<file path="config.mk">
export PLATFORM = asap7
export DESIGN_NAME = armleocpu_regfile_mp
export DESIGN_NICKNAME = d
export VERILOG_FILES = /design/src/rtl/armleocpu_regfile_pkg.sv /design/src/rtl/armleocpu_regfile_clearseq.sv /design/src/rtl/armleocpu_regfile_mp.sv
export SDC_FILE = /design/constraint.sdc
export NUM_CORES = 2
export LEC_CHECK = 0
export ABC_AREA = 1
export BUFFER_PORTS_ARGS = -buffer_cell BUFx2_ASAP7_75t_R
export CAP_MARGIN = 20
export CORE_ASPECT_RATIO = 1.5
export CORE_MARGIN = 1.2
export CORE_UTILIZATION = 55
export CORNER = WC
export CTS_BUF_LIST = BUFx8_ASAP7_75t_R BUFx16f_ASAP7_75t_R
export DETAILED_ROUTE_END_ITERATION = 16
export HOLD_SLACK_MARGIN = 2.0
export PLACE_DENSITY = 0.73
export SYNTH_ARGS = -nofsm -noshare
export SYNTH_HDL_FRONTEND = slang
export SYNTH_SLANG_ARGS = --single-unit
</file>
<file path="constraint.sdc">
# times in ps, capacitances in fF
create_clock -name clk -period 641 [get_ports clk]
set_input_delay 96.15 -clock clk [delete_from_list [all_inputs] [get_ports clk]]
set_output_delay 96.15 -clock clk [all_outputs]
set_load 1 [all_outputs]
</file>
<file path="src/rtl/armleocpu_regfile_pkg.sv">
// Shared types and helpers for the multi-port integer register file.
package armleocpu_regfile_pkg;

    typedef enum logic {
        CLEAR = 1'b0,
        READY = 1'b1
    } state_t;

    localparam int unsigned WP_LOAD  = 0;
    localparam int unsigned WP_ALU   = 1;
    localparam int unsigned WR_PORTS = 2;

    // Address maps to a physical entry: nonzero and below the register count.
    function automatic logic addr_ok(input int unsigned addr, input int unsigned count);
        return (addr != 0) && (addr < count);
    endfunction

endpackage

</file>
<file path="src/rtl/armleocpu_regfile_clearseq.sv">
// Clear sequencer: walks entries 1..REG_COUNT-1 writing zero after reset or on request.
module armleocpu_regfile_clearseq
    import armleocpu_regfile_pkg::*;
#(
    parameter  int unsigned REG_COUNT = 32,
    localparam int unsigned ADDR_W    = $clog2(REG_COUNT)
) (
    input  logic              clk,
    input  logic              async_rst_n,
    input  logic              clear_req,
    output logic              busy,
    output logic              clr_we,
    output logic [ADDR_W-1:0] clr_addr
);

    state_t            state_q, state_d;
    logic [ADDR_W-1:0] cnt_q, cnt_d;

    always_ff @(posedge clk or negedge async_rst_n) begin
        if (!async_rst_n) begin
            state_q <= CLEAR;
            cnt_q   <= ADDR_W'(1);
        end else begin
            state_q <= state_d;
            cnt_q   <= cnt_d;
        end
    end

    always_comb begin
        state_d = state_q;
        cnt_d   = cnt_q;
        case (state_q)
            CLEAR: begin
                if (cnt_q == ADDR_W'(REG_COUNT - 1)) begin
                    state_d = READY;
                    cnt_d   = ADDR_W'(1);
                end else begin
                    cnt_d = cnt_q + ADDR_W'(1);
                end
            end
            READY: begin
                if (clear_req) begin
                    state_d = CLEAR;
                    cnt_d   = ADDR_W'(1);
                end
            end
            default: begin
                state_d = CLEAR;
                cnt_d   = ADDR_W'(1);
            end
        endcase
    end

    assign busy     = (state_q == CLEAR);
    assign clr_we   = busy;
    assign clr_addr = cnt_q;

endmodule

</file>
<file path="src/rtl/armleocpu_regfile_mp.sv">
// Parametrised register file: N registered read ports with write-first bypass,
// two prioritised write ports (ALU over load), and a zeroing clear sequencer.
module armleocpu_regfile_mp
    import armleocpu_regfile_pkg::*;
#(
    parameter  int unsigned XLEN       = 32,
    parameter  int unsigned REG_COUNT  = 32,
    parameter  int unsigned READ_PORTS = 2,
    localparam int unsigned ADDR_W     = $clog2(REG_COUNT)
) (
    input  logic                                  clk,
    input  logic                                  async_rst_n,
    input  logic [READ_PORTS-1:0]                 rs_read,
    input  logic [READ_PORTS-1:0][ADDR_W-1:0]     rs_addr,
    output logic [READ_PORTS-1:0][XLEN-1:0]       rs_rdata,
    input  logic [WR_PORTS-1:0]                   rd_write,
    input  logic [WR_PORTS-1:0][ADDR_W-1:0]       rd_addr,
    input  logic [WR_PORTS-1:0][XLEN-1:0]         rd_wdata,
    input  logic                                  clear_req,
    output logic                                  busy
);

    logic [XLEN-1:0]                   mem [1:REG_COUNT-1];
    logic                              clr_we;
    logic [ADDR_W-1:0]                 clr_addr;
    logic [WR_PORTS-1:0]               wr_ok;
    logic [READ_PORTS-1:0][XLEN-1:0]   rd_val;

    armleocpu_regfile_clearseq #(
        .REG_COUNT (REG_COUNT)
    ) u_clearseq (
        .clk         (clk),
        .async_rst_n (async_rst_n),
        .clear_req   (clear_req),
        .busy        (busy),
        .clr_we      (clr_we),
        .clr_addr    (clr_addr)
    );

    // Effective write enables: dropped while clearing and for x0 / out-of-range.
    always_comb begin
        wr_ok = '0;
        for (int unsigned i = 0; i < WR_PORTS; i++) begin
            wr_ok[i] = rd_write[i] && !busy && addr_ok(32'(rd_addr[i]), REG_COUNT);
        end
    end

    // Later port in the loop wins, so WP_ALU overrides WP_LOAD on a collision.
    always_ff @(posedge clk) begin
        if (clr_we) begin
            mem[clr_addr] <= '0;
        end else begin
            for (int unsigned i = 0; i < WR_PORTS; i++) begin
                if (wr_ok[i]) begin
                    mem[rd_addr[i]] <= rd_wdata[i];
                end
            end
        end
    end

    // Array lookup with write-first bypass; same ALU-over-load priority as the array.
    always_comb begin
        rd_val = '0;
        for (int unsigned p = 0; p < READ_PORTS; p++) begin
            if (addr_ok(32'(rs_addr[p]), REG_COUNT)) begin
                rd_val[p] = mem[rs_addr[p]];
                for (int unsigned i = 0; i < WR_PORTS; i++) begin
                    if (wr_ok[i] && (rd_addr[i] == rs_addr[p])) begin
                        rd_val[p] = rd_wdata[i];
                    end
                end
            end
        end
    end

    always_ff @(posedge clk or negedge async_rst_n) begin
        if (!async_rst_n) begin
            rs_rdata <= '0;
        end else if (busy) begin
            rs_rdata <= '0;
        end else begin
            for (int unsigned p = 0; p < READ_PORTS; p++) begin
                if (rs_read[p]) begin
                    rs_rdata[p] <= rd_val[p];
                end
            end
        end
    end

endmodule

</file>
# [After elaboration in Yosys (flattened, before gate mapping)]
# Memory sizes are Yosys's and may differ from the RTL's.
# Cells that the tools add are included.
[word_totals] latch_bits=0 output_inout_bits=65 mem_bits_ro=0 mem_bits_rw=992 word_cells=53 ff_bits=70 n_memories=1 input_bits=91
[op_classes] reduce_logical=13 muxes=25 bitwise_logic=1 n_div=0 n_eq_ne=8 n_shift=0 n_lt_le_gt_ge=0 multipliers=0 n_addsub=1
[memory_table] memory="mem" depth=31 width=32 rd=2 rd_ports_with_merged_regs=0 write_ports=2 line="armleocpu_regfile_mp.sv:23" source="logic [XLEN-1:0] mem [1:REG_COUNT-1];"
[op_table] operator="2-to-1 mux 32 bit" count=9
[op_table] operator="2-to-1 mux 64 bit" count=1
[op_table] operator="OR reduction 32 bit" count=1
[op_table] operator="equality test 5 bit" count=4
[op_table] operator="nonzero test 5 bit" count=4
[op_table] operator="2-to-1 mux 5 bit" count=3
[op_table] operator="2-to-1 mux 1 bit" count=10
[op_table] operator="one-hot mux 5 bit (2 select lines)" count=1
[op_table] operator="logical AND 1 bit" count=8
[op_table] operator="inequality test 2 bit, second input constant" count=3
[op_table] operator="adder 5 x 1 -> 5 bit, second input constant" count=1
[op_table] operator="equality test 5 bit, second input constant" count=1
[op_table] operator="one-hot mux 1 bit (2 select lines)" count=1
[op_table] operator="inverter 1 bit" count=1

# [Depth between registers and ports, before layout]
[logic_depth] ltp_word=8 depth_mapped=12 ltp_nobuf=11

# [Hierarchy]
# A second synthesis with hierarchy kept.
[hier_totals] hier_cells=13059 area_unflattened_um2=1455.186
[modules_own_cells] module="armleocpu_regfile_mp" cells_per_inst=13020 instances=1 area_per_inst_um2=1449.937
[modules_own_cells] module="armleocpu_regfile_clearseq" cells_per_inst=39 instances=1 area_per_inst_um2=5.249

# [Least setup slack after synthesis]
# No wires, ideal clock.
[synth_path] path_kind="register to register" from="register u_clearseq.state_q" to="memory mem[2][11]" arrival_time_ps=545.8 n_path_buf=5 setup_time_ps=30.0 path_slack_ps=65.2 required_ps=611.0 stages_incl_launch_ff=12 path_cell_list="DFFASRHQNx1 > BUFx6f > INVx1 > NAND2x1 > AOI21x1 > BUFx4f > AND3x1 > BUFx5 > BUFx6f > BUFx3 > OAI21x1 > NAND2x1"
[synth_rtl] item="start: declaration" line="armleocpu_regfile_clearseq.sv:16" source="state_t state_q, state_d;"
[synth_rtl] item="start signal: assignment" line="armleocpu_regfile_clearseq.sv:24" source="state_q <= state_d;"
[synth_rtl] item="end: declaration" line="armleocpu_regfile_mp.sv:23"

==> flow_summary.toml <==
[status]
status = "finished clean"

[drt]
first_iter_violations = 1751
drt-pass1-iter-count = 4
ant_nets = 0
dr_total_vias = 108000
routedWlPerCell_um = 2.99
routed_via_density = 8.14
route.detailed.drc = 0
wl_um = 39800

[global_route]
grt_remaining_overflow = 0
grt_max_degree = 57
grt_util_all_layers_pct = 17.0
grt_pass1_vias = 96300
grt_first_pass_wirelength_um = 57400

[floorplan]
start_util_pct = 55.4
fp.dieH_um = 63.4
die_area_mm2 = 0.00273
rows = 225
core-area_mm2 = 0.00247
fp.dieW_um = 43.1
io_pins = 156

[clocking]
cts_buffers = 59
h-tree-depth = 2
cts_tree = "built"
cts_sinks = 1062
root_buffer = "BUFx16f"
clockBufferDepth = 3
insertion_delay_ps = 142
clkTransAtPathRegs_ps = 27

[yosys]
ys_seq_area_share_pct = 23.1
yosysUniqueCellTypes = 34
syn_inst = 12700
netlist_area_mm2 = 0.00137
syn_avg_cell_area_um2 = 0.108
synth_seq_cells = 1062
synth_warnings = 1

[setup_path]
regToRegSetupSlack_ps = 8
arrival_ps = 741
crit_buf_inv = 3
cp_slowest_cell = "DFFASRHQNx1"
critical_path.startpoint_type = "register"
timing.rr.start = "u_clearseq.state_q"
worstSetupPathType = "reg2reg"
critPathTopFamily = "simple AND/OR/NAND/NOR gates"
required_ps = 750
cpMostUsedCell = "NAND2x1"
reg2reg_depth = 11
worst_path_largest_cell_delay_ps = 124
rr_endpoint = "mem[26][20]"
worstPathCellList = "NOR2x2 > INVx1 > AOI21x1 > BUFx3 > OAI21x1 > NAND2x1 > NOR2x1 > AOI21x1 > BUFx6f > NAND2x1 > NAND2x1"
critPathCaptureType = "register"
crit_path_max_fanout = 20

[power_and_ir_drop]
power.leakage_nw = 18900
combPwrFrac_pct = 38.7
internal_power_w = 0.00336
switching_share_pct = 39.7
p_clk_share_pct = 22.0
power_switching_w = 0.00222
pwr_density_cell_mw_per_mm2 = 3920
vdd_drop_max_mv = 3.05
sequentialPowerShare_pct = 39.3

[hold_path]
hp-class = "in2reg"
hold_depth = 3
min_from = "rd_wdata[38]"
hold_end = "rs_rdata[6]"

[cells_and_area]
post_route_cells_drive_above_1_share_pct = 12.5
nNetsFinal = 12800
antenna_cells = 0
syn2layout_area_growth_pct = 4.66

[placed_design]
io_buffers = 155
place_ws_ps = 9.84
hpwl_um = 30400
gp_congestion = 0.648

[flow_run]
max_cap_viol_count = 0

[timing]
min_period_ps = 633
finalCritPeriodShare_pct = 98.7
finClkSkew_ps = 21.5
finalSetupViolCount = 0
relSlewSlack_pct = 11.7
drv_slew = 0
max_freq_ghz = 1.58
rsz0062_at_grt = "yes"
fin_hold_ws_ps = 23.3
worst_slack_ps = 8.29
worst_slew_pin_slew_ps = 282
final.setup.tns_ps = 0
hold_viol_final = 0
==> synthesized netlist by cell type, drive strengths merged <==
| cell | instances | area (um2) |
|---|---|---|
| AND4 | 64 | 6.53 |
| OA21 | 329 | 33.6 |
| NAND2 | 4028 | 353 |
| OR3 | 66 | 5.77 |
| OAI22 | 62 | 9.04 |
| DFFASRHQN | 70 | 26.5 |
| AOI211 | 93 | 16.3 |
| DFFHQN | 992 | 289 |
| OR5 | 1 | 0.117 |
| AO32 | 1 | 0.117 |
| AOI21 | 873 | 102 |
| XNOR2 | 14 | 2.25 |
| TIEHI | 1 | 0.0437 |
| INV | 1215 | 53.2 |
| OAI21 | 1780 | 208 |
| AND3 | 22 | 1.92 |
| NAND3 | 48 | 7.96 |
| AO21 | 486 | 42.5 |
| NOR2 | 1336 | 117 |
| AND2 | 34 | 2.97 |
| XOR2 | 6 | 0.962 |
| BUF | 1132 | 87.0 |
| OR4 | 2 | 0.204 |
| NOR3 | 3 | 0.481 |
==> layout by cell type, fill, tap and decap left out, types with 34 or more instances in the layout <==
cell,n
AND2x2,34
AND4x1,64
AO21x1,486
AOI211x1,93
AOI21x1,873
BUFx16f,69
BUFx2,517
BUFx3,140
BUFx5,78
BUFx6f,298
DFFASRHQNx1,70
DFFHQNx1,992
INVx1,1167
INVx2,43
NAND2x1,4023
NAND3x1,46
NOR2x1,1332
OA21x2,329
OAI21x1,1780
OAI22x1,62
OR3x1,66
TIEHIx1,70
==> what timing repair did <==
item | in CTS | in global routing
hold buffers | 5 | 0
setup buffers | 0 | 0
endpoints found under the setup margin | 0 | 38
hold endpoints to repair | 33 | 0
resized for setup | 0 | 5
==> how the worst max path moves through the flow <==
stage	start	endpoint	slack, ps	cells after the start
detailed placement	rd_write[0]	mem[4][24]	10	14
global placement	rd_write[0]	mem[4][28]	13	14
finish	u_clearseq.state_q	mem[26][20]	8	11
floorplan	u_clearseq.state_q	mem[2][11]	65	11
CTS	u_clearseq.state_q	mem[19][25]	13	10
global route	u_clearseq.state_q	mem[26][19]	-4	11
==> through the flow <==
step | cell area (um2) | cells | utilization, % | power, W
floorplan | 1370 | 12700 | - | 0.00396
global placement | 1400 | 13200 | 56.9 | 0.00435
detailed placement | 1400 | 13200 | 56.9 | 0.00438
CTS | 1430 | 13300 | 57.9 | 0.00556
global route | 1430 | 13300 | 57.9 | 0.00572
finish | 1430 | 13300 | 57.9 | 0.00560
==> per-layer routing <==
metal / up-vias / wire length, um / GRT usage (%)
M1: 39700 / - / -
M2: 59500 / 11900 / 35.5
M3: 8123 / 20800 / 38.0
M4: 952 / 5340 / 3.84
M5: 22 / 1650 / 4.30
M6: 2 / 17 / 0
M7: - / 1 / 0
==> area by class of cell <==
type	instances	area, um2
Tie cell	70	3.06
Tap cell	563	16.4
Clock buffer	75	23.2
Fill cell	13200	1040
Sequential cell	1062	316
Multi-Input combinational cell	9248	910
Inverter	1215	54.2
Clock inverter	35	3.37
Timing Repair Buffer	1039	104
==> worst register-to-register path, stage by stage, from the launching register on <==
cell	delay, ps
DFFASRHQNx1	124
NOR2x2	31
INVx1	21
AOI21x1	58
BUFx3	55
OAI21x1	32
NAND2x1	52
NOR2x1	54
AOI21x1	43
BUFx6f	53
NAND2x1	59
NAND2x1	26
==> power by group through the flow <==
stage / Combinational [W] / Sequential, W / Clock [W]
after global placement: 0.00210 / 0.00225 / 0
after CTS: 0.00214 / 0.00220 / 0.00122
after floorplan: 0.00174 / 0.00222 / 0
after detailed placement: 0.00213 / 0.00225 / 0
final: 0.00217 / 0.00220 / 0.00123
after global routing: 0.00224 / 0.00221 / 0.00127
==> kinds of logic (layout without fill, tap and decap cells) <==
group | Yosys count | in the layout | share of synthesized area (%)
compound gates | 3624 | 3624 | 30.1
xor+xnor | 20 | 20 | 0.235
buf+inv | 2347 | 2364 | 10.3
flops | 1062 | 1062 | 23.1
other cells | 1 | 70 | 0.00320
simple gates | 5604 | 5604 | 36.3
==> state kept, by name (all words and copies together), names as in the netlist <==
signal               flops
mem                    992
rs_rdata                64
u_clearseq.clr_addr      5
u_clearseq.state_q       1
(Power assumes the default switching activity.)
